**src/rtl/motor3_pkg.sv**
```systemverilog
`default_nettype none
// ============================================================================
//  Module      : motor3_pkg
//  Description : Shared types and constants for the motor3 six-step
//                commutation controller: drive codes, FSM states, the
//                six-entry commutation table and frequency-range defaults.
//  Revision    : 1.0  initial release
// ============================================================================
package motor3_pkg;

    // Per-phase half-bridge command (down1_up2 encoding); 2'd3 is never used
    localparam logic [1:0] DRV_OFF  = 2'd0;
    localparam logic [1:0] DRV_LOW  = 2'd1;
    localparam logic [1:0] DRV_HIGH = 2'd2;

    // Controller states
    typedef enum logic [1:0] {
        ST_IDLE  = 2'd0,
        ST_RUN   = 2'd1,
        ST_DEAD  = 2'd2,
        ST_BRAKE = 2'd3
    } motorState_t;

    // Electrical frequency range defaults (Hz)
    localparam int FREQ_MIN_DFLT = 1;
    localparam int FREQ_MAX_DFLT = 1000;

    // Commutation table, entry = {A, B, C}. Neighbouring steps never swap
    // H and L on one phase, so no dead time is needed between steps.
    localparam logic [0:5][5:0] STEP_TABLE = {
        {DRV_HIGH, DRV_LOW,  DRV_OFF },   // step 0
        {DRV_HIGH, DRV_OFF,  DRV_LOW },   // step 1
        {DRV_OFF,  DRV_HIGH, DRV_LOW },   // step 2
        {DRV_LOW,  DRV_HIGH, DRV_OFF },   // step 3
        {DRV_LOW,  DRV_OFF,  DRV_HIGH},   // step 4
        {DRV_OFF,  DRV_LOW,  DRV_HIGH}    // step 5
    };

    // Table lookup with PWM gating: high sides drop to OFF when the gate is
    // closed, low sides are left untouched. Out-of-range steps give all-off.
    function automatic logic [5:0] stepDrive(input logic [2:0] step, input logic highEn);
        logic [5:0] ent;
        ent = (step <= 3'd5) ? STEP_TABLE[step] : 6'd0;
        for (int p = 0; p < 3; p++) begin
            if (ent[2*p +: 2] == DRV_HIGH && !highEn) begin
                ent[2*p +: 2] = DRV_OFF;
            end
        end
        return ent;
    endfunction

endpackage
`default_nettype wire

```
**src/rtl/motor3_pwm_gen.sv**
```systemverilog
`default_nettype none
// ============================================================================
//  Module      : motor3_pwm_gen
//  Description : Free-running PWM counter (0..PWM_PERIOD-1) and duty
//                compare. gateO is high while the counter is below dutyI,
//                so duty 0 never opens and duty PWM_PERIOD always opens.
//  Revision    : 1.0  initial release
// ============================================================================
module motor3_pwm_gen #(
    parameter int PWM_PERIOD = 50,
    parameter int DW         = 6
) (
    input  logic          clkI,
    input  logic          nRstI,
    input  logic [DW-1:0] dutyI,
    output logic          gateO
);

    localparam int CW = (PWM_PERIOD > 1) ? $clog2(PWM_PERIOD) : 1;
    localparam logic [CW-1:0] c_cntLast = CW'(PWM_PERIOD - 1);

    logic [CW-1:0] r_cnt;

    // Wrapping period counter
    always_ff @(posedge clkI or negedge nRstI) begin
        if (!nRstI) begin
            r_cnt <= '0;
        end else if (r_cnt == c_cntLast) begin
            r_cnt <= '0;
        end else begin
            r_cnt <= r_cnt + CW'(1);
        end
    end

    assign gateO = (int'(r_cnt) < int'(dutyI));

endmodule
`default_nettype wire

```
**src/rtl/motor3_commutation_ctrl.sv**
```systemverilog
`default_nettype none
// ============================================================================
//  Module      : motor3_commutation_ctrl
//  Description : Six-step trapezoidal commutation controller. Converts
//                operator events into per-phase drive commands with NCO
//                step timing, high-side PWM gating, dead time and braking.
//                Optional soft start: define MOTOR3_SOFTSTART_EN.
//  Revision    : 1.0  initial release
// ============================================================================
module motor3_commutation_ctrl
    import motor3_pkg::*;
#(
    parameter int CLK_HZ       = 1000000,
    parameter int STEP_DIV     = CLK_HZ / 6,
    parameter int FREQ_MIN     = FREQ_MIN_DFLT,
    parameter int FREQ_MAX     = FREQ_MAX_DFLT,
    parameter int FREQ_INIT    = 10,
    parameter int PWM_PERIOD   = 50,
    parameter int DEADTIME     = 2,
    parameter int BRAKE_CYCLES = 100000
) (
    input  logic       clkI,
    input  logic       nRstI,
    input  logic       m3startI,
    input  logic       m3forceStopI,
    input  logic       m3invRotateI,
    input  logic       m3freqINCi,
    input  logic       m3freqDECi,
    input  logic       m3powerINCi,
    input  logic       m3powerDECi,
    output logic [1:0] aDrvO,
    output logic [1:0] bDrvO,
    output logic [1:0] cDrvO,
    output logic [2:0] stepO,
    output logic       runO,
    output logic [9:0] freqO,
    output logic [5:0] powerO
);

    localparam int AW = $clog2(STEP_DIV + FREQ_MAX + 1);
    localparam int TW = $clog2(((BRAKE_CYCLES > DEADTIME) ? BRAKE_CYCLES : DEADTIME) + 1);

    localparam logic [AW-1:0] c_stepDiv   = AW'(STEP_DIV);
    localparam logic [TW-1:0] c_deadLast  = TW'(DEADTIME - 1);
    localparam logic [TW-1:0] c_brakeLast = TW'(BRAKE_CYCLES - 1);
    localparam logic [9:0]    c_freqMin   = 10'(FREQ_MIN);
    localparam logic [9:0]    c_freqMax   = 10'(FREQ_MAX);
    localparam logic [5:0]    c_powerMax  = 6'(PWM_PERIOD);

    // Event vector bit order: start, stop, freqInc, freqDec, powInc, powDec
    logic [5:0]    r_evtSync;
    logic [5:0]    r_evtPrev;
    logic          r_invSync;
    logic [5:0]    w_evt;
    logic          w_startEvt, w_stopEvt, w_fIncEvt, w_fDecEvt, w_pIncEvt, w_pDecEvt;
    logic          w_runEntry;

    motorState_t   r_state;
    logic [2:0]    r_step;
    logic [AW-1:0] r_acc;
    logic [AW-1:0] w_accNext;
    logic [TW-1:0] r_timer;
    logic [9:0]    r_freq;
    logic [5:0]    r_power;
    logic [5:0]    w_duty;
    logic          w_gate;
    logic [5:0]    r_drv;

    // Register the raw controls once and keep the previous sample for edge detection
    always_ff @(posedge clkI or negedge nRstI) begin
        if (!nRstI) begin
            r_evtSync <= '0;
            r_evtPrev <= '0;
            r_invSync <= 1'b0;
        end else begin
            r_evtSync <= {m3powerDECi, m3powerINCi, m3freqDECi, m3freqINCi, m3forceStopI, m3startI};
            r_evtPrev <= r_evtSync;
            r_invSync <= m3invRotateI;
        end
    end

    assign w_evt      = r_evtSync & ~r_evtPrev;
    assign w_startEvt = w_evt[0];
    assign w_stopEvt  = w_evt[1];
    assign w_fIncEvt  = w_evt[2];
    assign w_fDecEvt  = w_evt[3];
    assign w_pIncEvt  = w_evt[4];
    assign w_pDecEvt  = w_evt[5];

    // Force stop beats a simultaneous start
    assign w_runEntry = (r_state == ST_IDLE) && w_startEvt && !w_stopEvt;
    assign w_accNext  = r_acc + AW'(r_freq);

    // Saturating frequency and power registers; INC+DEC together cancel
    always_ff @(posedge clkI or negedge nRstI) begin
        if (!nRstI) begin
            r_freq  <= 10'(FREQ_INIT);
            r_power <= '0;
        end else begin
            if (w_fIncEvt && !w_fDecEvt && r_freq < c_freqMax) begin
                r_freq <= r_freq + 10'd1;
            end else if (w_fDecEvt && !w_fIncEvt && r_freq > c_freqMin) begin
                r_freq <= r_freq - 10'd1;
            end
            if (w_pIncEvt && !w_pDecEvt && r_power < c_powerMax) begin
                r_power <= r_power + 6'd1;
            end else if (w_pDecEvt && !w_pIncEvt && r_power != 6'd0) begin
                r_power <= r_power - 6'd1;
            end
        end
    end

    // Main FSM: NCO step timing in RUN, timed DEAD and BRAKE phases
    always_ff @(posedge clkI or negedge nRstI) begin
        if (!nRstI) begin
            r_state <= ST_IDLE;
            r_step  <= '0;
            r_acc   <= '0;
            r_timer <= '0;
        end else begin
            case (r_state)
                ST_IDLE: begin
                    if (w_runEntry) begin
                        r_state <= ST_RUN;
                        r_step  <= '0;
                        r_acc   <= '0;
                    end
                end
                ST_RUN: begin
                    if (w_stopEvt) begin
                        r_state <= ST_DEAD;
                        r_timer <= '0;
                    end else if (w_accNext >= c_stepDiv) begin
                        r_acc <= w_accNext - c_stepDiv;
                        if (r_invSync) begin
                            r_step <= (r_step == 3'd0) ? 3'd5 : r_step - 3'd1;
                        end else begin
                            r_step <= (r_step == 3'd5) ? 3'd0 : r_step + 3'd1;
                        end
                    end else begin
                        r_acc <= w_accNext;
                    end
                end
                ST_DEAD: begin
                    if (r_timer == c_deadLast) begin
                        r_state <= ST_BRAKE;
                        r_timer <= '0;
                    end else begin
                        r_timer <= r_timer + TW'(1);
                    end
                end
                ST_BRAKE: begin
                    if (r_timer == c_brakeLast) begin
                        r_state <= ST_IDLE;
                        r_timer <= '0;
                    end else begin
                        r_timer <= r_timer + TW'(1);
                    end
                end
                default: begin
                    r_state <= ST_IDLE;
                end
            endcase
        end
    end

`ifdef MOTOR3_SOFTSTART_EN
    logic [5:0] r_effPower;
    logic [9:0] r_ssTick;

    // Soft start: effective power ramps up one unit per 1000 cycles from RUN entry,
    // but follows a power decrease at once
    always_ff @(posedge clkI or negedge nRstI) begin
        if (!nRstI) begin
            r_effPower <= '0;
            r_ssTick   <= '0;
        end else if (w_runEntry) begin
            r_effPower <= '0;
            r_ssTick   <= '0;
        end else if (r_state == ST_RUN) begin
            r_ssTick <= (r_ssTick == 10'd999) ? 10'd0 : r_ssTick + 10'd1;
            if (r_power < r_effPower) begin
                r_effPower <= r_power;
            end else if (r_ssTick == 10'd999 && r_effPower < r_power) begin
                r_effPower <= r_effPower + 6'd1;
            end
        end
    end

    assign w_duty = r_effPower;
`else
    assign w_duty = r_power;
`endif

    motor3_pwm_gen #(
        .PWM_PERIOD (PWM_PERIOD),
        .DW         (6)
    ) u_pwm (
        .clkI  (clkI),
        .nRstI (nRstI),
        .dutyI (w_duty),
        .gateO (w_gate)
    );

    // Registered drive outputs, one cycle behind state/step/PWM
    always_ff @(posedge clkI or negedge nRstI) begin
        if (!nRstI) begin
            r_drv <= '0;
        end else begin
            case (r_state)
                ST_RUN:   r_drv <= stepDrive(r_step, w_gate);
                ST_BRAKE: r_drv <= {DRV_LOW, DRV_LOW, DRV_LOW};
                default:  r_drv <= '0;
            endcase
        end
    end

    assign aDrvO  = r_drv[5:4];
    assign bDrvO  = r_drv[3:2];
    assign cDrvO  = r_drv[1:0];
    assign stepO  = r_step;
    assign runO   = (r_state == ST_RUN);
    assign freqO  = r_freq;
    assign powerO = r_power;

endmodule
`default_nettype wire
```
**config.mk**
```make
export PLATFORM = asap7
export DESIGN_NAME = motor3_commutation_ctrl
export DESIGN_NICKNAME = d
export VERILOG_FILES = /design/src/rtl/motor3_pkg.sv /design/src/rtl/motor3_pwm_gen.sv /design/src/rtl/motor3_commutation_ctrl.sv
export SDC_FILE = /design/constraint.sdc
export NUM_CORES = 1
export LEC_CHECK = 0
export BUFFER_PORTS_ARGS = -buffer_cell BUFx2_ASAP7_75t_R
export CAP_MARGIN = 20
export CORE_MARGIN = 1.2
export CORE_UTILIZATION = 56
export CORNER = WC
export CTS_CLUSTER_SIZE = 25
export DETAILED_ROUTE_END_ITERATION = 8
export MAX_ROUTING_LAYER = M5
export PLACE_DENSITY = 0.79
export RECOVER_POWER = 50
export SETUP_SLACK_MARGIN = 5.0
export SYNTH_ARGS = -nofsm -noshare
export SYNTH_HDL_FRONTEND = slang
export SYNTH_SLANG_ARGS = --single-unit
export TNS_END_PERCENT = 1
```
**constraint.sdc**
```tcl
# times in ps, capacitances in fF
create_clock -name clkI -period 780 [get_ports clkI]
set_input_delay 117 -clock clkI [delete_from_list [all_inputs] [get_ports clkI]]
set_output_delay 117 -clock clkI [all_outputs]
set_load 1 [all_outputs]
```
==> flow_metrics.tcl, run 1 <==
set metrics [dict create \
    nets 710 \
    rows 44 \
    clk_latency_ps 95 \
    die_h_um 14.5 \
    drive_gt1_share_pct 32.4 \
    synthCells 584 \
    cts.path.max_buffers 2 \
    timing.fmax_mhz 1320 \
    clockPowerShare_pct 12.6 \
    yosys-top-cells-count "DFFASRHQNx1 (81), INVx1 (68), AO21x1 (52)" \
    die_w_um 14.5 \
    root_buffer "BUFx4" \
    cap_violations 0 \
    slowest_stage "DFFASRHQNx1" \
    clock_skew_ps 6.28 \
    insertedDiodeCount 0 \
    switching_share_pct 42.0 \
    dr_total_vias 5652 \
    final_core_util_pct 63.5 \
    finalPower_mw 0.462 \
    place_hpwl_um 1080 \
    power_density_mw_per_mm2 5110 \
    synth.avg_cell_area_sq_um 0.140 \
    ys.flop_type "DFFASRHQNx1" \
    io_pins 35 \
    synth-seq-area-share_pct 37.6 \
    pwr-share-seq_pct 29.5 \
    p_sw_mw 0.194 \
    clk_pin_slew_ps 40 \
    die-area_sq_um 209 \
    wl_per_cell_um 1.81 \
    max_slew.worst_pin.slew_ps 320 \
    drt_first_pass_iters 4 \
    intPower_mw 0.267 \
    timing.final.crit_period_ps 757 \
    setup_viol 0 \
    yosys_warnings 1 \
    synthArstFlopShare_pct 100 \
    worstSetupPathType "reg2reg" \
    grt_pass1_vias 5204 \
    gp_congestion 0.673 \
    peakVddDrop_mv 1.48 \
    grt.total_usage_pct 11.1 \
    drc 0 \
    port_buffers 34 \
    hold_viol 0 \
    finalCritPeriodShare_pct 97.0 \
    ys_seq_elements 81 \
    crit_path_cell_trace "BUFx2, OR3x1, AO32x2, OAI21x1, XNOR2x2, OR4x2, AO31x2, AOI211x1, AO21x2, AO21x1, XNOR2x2, OAI22x1" \
    drv_slew 0 \
    clock-sinks 81 \
    crit_top_cell "XNOR2x2" \
    cp.required_ps 838 \
    p_leak_nw 970 \
    crit_path_start_kind "flip-flop" \
    syn-cell-area_sq_um 81.6 \
    postCtsHoldBufs 0 \
    grt_pass1_wl_um 2390 \
    cts_buffers 9 \
    htreeDepth 3 \
    critPathCaptureType "flip-flop" \
    routed_wl_um 1430 \
    fillCellCount 731 \
    yosys.cell_count.top_type "DFFASRHQNx1" \
    outcome "complete, no violations" \
    crit_fanout 11 \
    p_comb_share_pct 57.9 \
    yosysTopAreaCellShare_pct 37.6 \
    dp.cells 768 \
    final.setup.tns_ps 0 \
    drt_iter0_drc 143 \
    grt_overflow 0 \
    antenna_left 0 \
    multiInputGateArea_sq_um 44.6 \
    slowest_delay_ps 99 \
    cts_tree "built" \
    hold_class "in2reg" \
    start_util_pct 57.3 \
    arrival_ps 815 \
    yosys.area.top_type "DFFASRHQNx1" \
    seq_area_sq_um 30.7 \
    routed_via_density 7.16 \
    grt_max_degree 47 \
    yosys-top-cells-area "DFFASRHQNx1 (38%), XNOR2x2 (6.1%), AO21x1 (5.6%)" \
    core_area_sq_um 142 \
    syn_to_final_growth_pct 10.8 \
    fin_cells 789 \
    synth_cell_type_count 44 \
    slew-limit-headroom_pct 0.0748 \
]
==> sequential cells by signal (all words and copies together) (netlist names) <==
name         cells
r_evtSync        6
r_evtPrev        6
r_timer         17
r_invSync        1
powerO           6
r_acc           18
r_drv            6
r_state          2
freqO           10
u_pwm.r_cnt      6
stepO            3
==> layout by cell type (no fill, tap or decap), types with 14 or more instances in the layout <==
| cell type | count |
|---|---|
| AND2x2 | 25 |
| AND3x1 | 30 |
| AO21x1 | 52 |
| BUFx2 | 59 |
| DFFASRHQNx1 | 81 |
| INVx1 | 68 |
| NAND2x1 | 26 |
| OA21x2 | 33 |
| OAI21x1 | 25 |
| OR2x2 | 19 |
| OR3x1 | 22 |
| TIEHIx1 | 81 |
| XNOR2x2 | 31 |
| XOR2x2 | 14 |
==> area by class of cell <==
cell class,count,share of cell area (%)
timing repair buffer,59,4.76
multi-input combinational,396,49.4
tie,81,3.92
sequential,81,34.0
inverter,69,3.36
clock buffer,10,1.21
tap,88,2.84
clock inverter,5,0.548
==> per-stage QoR <==
| step | instance area, sq um | setup slack (ps) | hold slack [ps] |
|---|---|---|---|
| CTS | 90.0 | 12.1 | 14.1 |
| global route | 90.4 | -0.826 | 8.44 |
| finish | 90.4 | 23.2 | 16.4 |
| global placement | 88.4 | 29.5 | 72.0 |
| detailed placement | 88.4 | 17.9 | 73.8 |
| floorplan | 85.1 | -26.8 | 71.4 |
==> timing repair <==
| action | CTS | global route |
|---|---|---|
| endpoints found under the setup margin | 0 | 5 |
| resized for setup | 0 | 0 |
| setup buffers | 0 | 6 |
| endpoints found under the hold margin | 0 | 0 |
==> worst max-delay path, delay by kind of cell, from the launching register on <==
family                    cells  cell delay [ps]
DFF                           1               99
AOI/OAI and AO/OA             7              300
buffers and inverters         1               59
and+or+nand+nor               2              133
xor gates and xnor gates      2              125
==> power by group through the flow <==
stage	clock (mW)	sequential, mW	combinational (mW)
after floorplan	0	0.128	0.238
after global placement	0	0.138	0.257
after detailed placement	0	0.138	0.260
after CTS	0.0585	0.136	0.261
after global routing	0.0612	0.138	0.280
final	0.0582	0.136	0.268
==> layer usage <==
metal | up-vias | routed length (um) | track usage [%]
M1 | 2140 | - | -
M2 | 3171 | 554 | 19.5
M3 | 313 | 744 | 17.9
M4 | 28 | 105 | 1.69
M5 | 0 | 27 | 2.14
M6 | 0 | 0 | -
M7 | - | 0 | -
==> path summary, 6_finish.rpt <==
| path | start | slack (ps) | cells past startpoint | end |
|---|---|---|---|---|
| max | freqO[0]$_DFFE_PN0P_ | 23 | 12 | r_acc[4]$_DFFE_PN0P_ |
| min reg2reg | r_evtSync[5]$_DFF_PN0_ | 74 | 1 | r_evtPrev[5]$_DFF_PN0_ |
| max reg2reg | freqO[0]$_DFFE_PN0P_ | 23 | 12 | r_acc[4]$_DFFE_PN0P_ |
| min | m3powerINCi | 16 | 1 | r_evtSync[4]$_DFF_PN0_ |
| max in group asynchronous | nRstI | 451 | 2 | r_timer[4]$_DFFE_PN0P_ |
| min in group asynchronous | nRstI | 84 | 1 | r_acc[13]$_DFFE_PN0P_ |
==> cells by family (layout without fill, tap and decap cells) <==
logic type | Yosys count | in the layout | share of synthesized area, %
buffers and inverters | 106 | 143 | 7.58
xor gates and xnor gates | 48 | 48 | 9.49
other | 1 | 81 | 0.0536
adders and majority gates | 10 | 10 | 1.97
and+or+nand+nor | 165 | 165 | 18.8
DFF | 81 | 81 | 37.6
AOI/OAI and AO/OA | 173 | 173 | 24.5
No activity file was read; power rests on OpenSTA's default activity.
==> run 2, diff against run 1 <==
CTS_BUF_LIST = BUFx16f_ASAP7_75t_R   (was not set)
GPL_ROUTABILITY_DRIVEN = 1   (was not set)
==> run 2 against run 1 <==
  * Count of clock-buffer cells in the layout fell by 1
  * Clock skew is 0.15 ps higher
  * Largest cell class unchanged
  * Cell area rose by 2.0%
  * Core utilization grew 1.3 points
==> flow_metrics.tcl, run 2 (synthesis results as in run 1) <==
set metrics [dict create \
    outcome "complete, no violations" \
    cts_buffers 9 \
    peakVddDrop_mv 1.93 \
    endpoint "r_acc[4]$_DFFE_PN0P_" \
    final_core_util_pct 64.8 \
    start_util_pct 57.3 \
    pwr-share-seq_pct 26.8 \
    die_w_um 14.5 \
    cp_top_family "compound AO/OA/AOI/OAI gates" \
    fillCellCount 721 \
    power_density_mw_per_mm2 5560 \
    critPathCaptureType "flip-flop" \
    grt_pass1_vias 5194 \
    rows 44 \
    grt.total_usage_pct 11.2 \
    antenna_left 0 \
    die_h_um 14.5 \
    nets 710 \
    top_register "r_acc" \
    wl_per_cell_um 1.83 \
    clk_pin_slew_ps 17 \
    grt_max_degree 47 \
    root_buffer "BUFx16f" \
    drv_slew 0 \
    crit_path_cell_trace "BUFx2, OR3x1, AO32x2, OAI21x1, XNOR2x2, OR4x2, AO31x2, AOI211x1, AO21x2, AO21x1, XNOR2x2, OAI22x1" \
    worstSetupPathType "reg2reg" \
    p_comb_share_pct 52.3 \
    drt_iter0_drc 115 \
    place_hpwl_um 1080 \
    hold_class "in2reg" \
    syn_to_final_growth_pct 13.1 \
    intPower_mw 0.311 \
    finalCritPeriodShare_pct 97.4 \
    crit_fanout 11 \
    final.setup.tns_ps 0 \
    cp.required_ps 805 \
    cts.path.max_buffers 2 \
    finalPower_mw 0.513 \
    io_pins 35 \
    grt_overflow 0 \
    drt_first_pass_iters 4 \
    crit_path_start_kind "flip-flop" \
    p_sw_mw 0.201 \
    timing.critical_path.from "freqO[0]$_DFFE_PN0P_" \
    reg2regPathDepth 12 \
    core_area_sq_um 142 \
    clockPowerShare_pct 20.9 \
    slew-limit-headroom_pct 0.521 \
    p_leak_nw 1020 \
    routed_via_density 7.11 \
    drc 0 \
    clock-sinks 81 \
    largest_reg_flops 18 \
    arrival_ps 784 \
    slowest_stage "DFFASRHQNx1" \
    port_buffers 34 \
    cp_num_buf_inv 1 \
    die-area_sq_um 209 \
    gp_congestion 0.673 \
    r2r_end "r_acc[4]$_DFFE_PN0P_" \
    crit_top_cell "XNOR2x2" \
    slowest_delay_ps 92 \
    cap_violations 0 \
    rrSetupSlack_ps 20 \
    holdWs_ps 51.0 \
    rsz0062_at_grt "no" \
    drive_gt1_share_pct 32.4 \
    clk_latency_ps 68 \
    setup_viol 0 \
    timing.fmax_mhz 1320 \
    clock_skew_ps 6.43 \
    r2r-start "freqO[0]$_DFFE_PN0P_" \
    switching_share_pct 39.2 \
    layout_common_cells "DFFASRHQNx1 (81), TIEHIx1 (81), INVx1 (68), BUFx2 (59), AO21x1 (52)" \
    max_slew.worst_pin.slew_ps 318 \
    routed_wl_um 1440 \
    cts_tree "built" \
    whs_path_depth 1 \
    grt_pass1_wl_um 2400 \
    timing.final.crit_period_ps 760 \
    hold_viol 0 \
    dr_total_vias 5613 \
    cp.depth 12 \
    insertedDiodeCount 0 \
    htreeDepth 3 \
]
-- run 2: how the worst min path moves through the flow --
stage | start | endpoint | slack [ps]
floorplan | r_evtSync[5]$_DFF_PN0_ | r_evtPrev[5]$_DFF_PN0_ | 71
global placement | r_evtSync[5]$_DFF_PN0_ | r_evtPrev[5]$_DFF_PN0_ | 72
detailed placement | r_evtSync[5]$_DFF_PN0_ | r_evtPrev[5]$_DFF_PN0_ | 74
CTS | m3powerINCi | r_evtSync[4]$_DFF_PN0_ | 50
global route | m3powerINCi | r_evtSync[4]$_DFF_PN0_ | 46
finish | m3powerINCi | r_evtSync[4]$_DFF_PN0_ | 51
-- run 2: per-stage QoR --
step	instances	instance area (sq um)	worst slack [ps]
after detailed placement	768	88.4	17.9
final	789	92.2	20.3
after floorplan	664	85.1	-26.8
after global placement	768	88.4	29.5
after CTS	783	91.8	12.8
after global routing	789	92.2	1.81
-- run 2: area by class of cell --
cell class              instances  area [sq um]  share of cell area (%)
tie cells                      81          3.54                    3.84
flip-flops and latches         81          30.7                    33.3
well taps                      88          2.57                    2.78
inverters                      69          3.03                    3.29
multi-input cells             396          44.6                    48.4
repair buffers                 59          4.30                    4.66
clock inverters                 6         0.554                   0.601
clock buffers                   9          2.89                    3.13
-- run 2: repair_timing --
action                     4_1_cts  5_1_grt
resized for setup                0        0
hold buffers                     0        0
setup endpoints to repair        0        4
hold endpoints to repair         0        0
setup buffers                    0        6
-- run 2: routing by layer --
metal | part of all wire (%) | global-route usage, % | wire [um]
M3 | 52 | 18.2 | 750
M5 | 1.9 | 2.08 | 27
M2 | 39 | 19.5 | 557
M4 | 7.4 | 1.75 | 106
M6 | 0 | - | 0
M7 | 0 | - | 0
-- run 2: power groups by stage --
stage / Clock [mW] / Combinational (mW) / Sequential, mW
2_1_floorplan: 0 / 0.238 / 0.128
3_3_place_gp: 0 / 0.257 / 0.138
3_5_place_dp: 0 / 0.260 / 0.138
4_1_cts: 0.108 / 0.261 / 0.137
5_1_grt: 0.111 / 0.281 / 0.140
6_report: 0.107 / 0.268 / 0.137
-- run 2: worst register-to-register path, delay by kind of cell, from the launching register on --
family | cells | stage delay (ps)
and+or+nand+nor | 2 | 134
DFF | 1 | 92
buffers and inverters | 1 | 59
AOI/OAI and AO/OA | 7 | 306
xor gates and xnor gates | 2 | 127
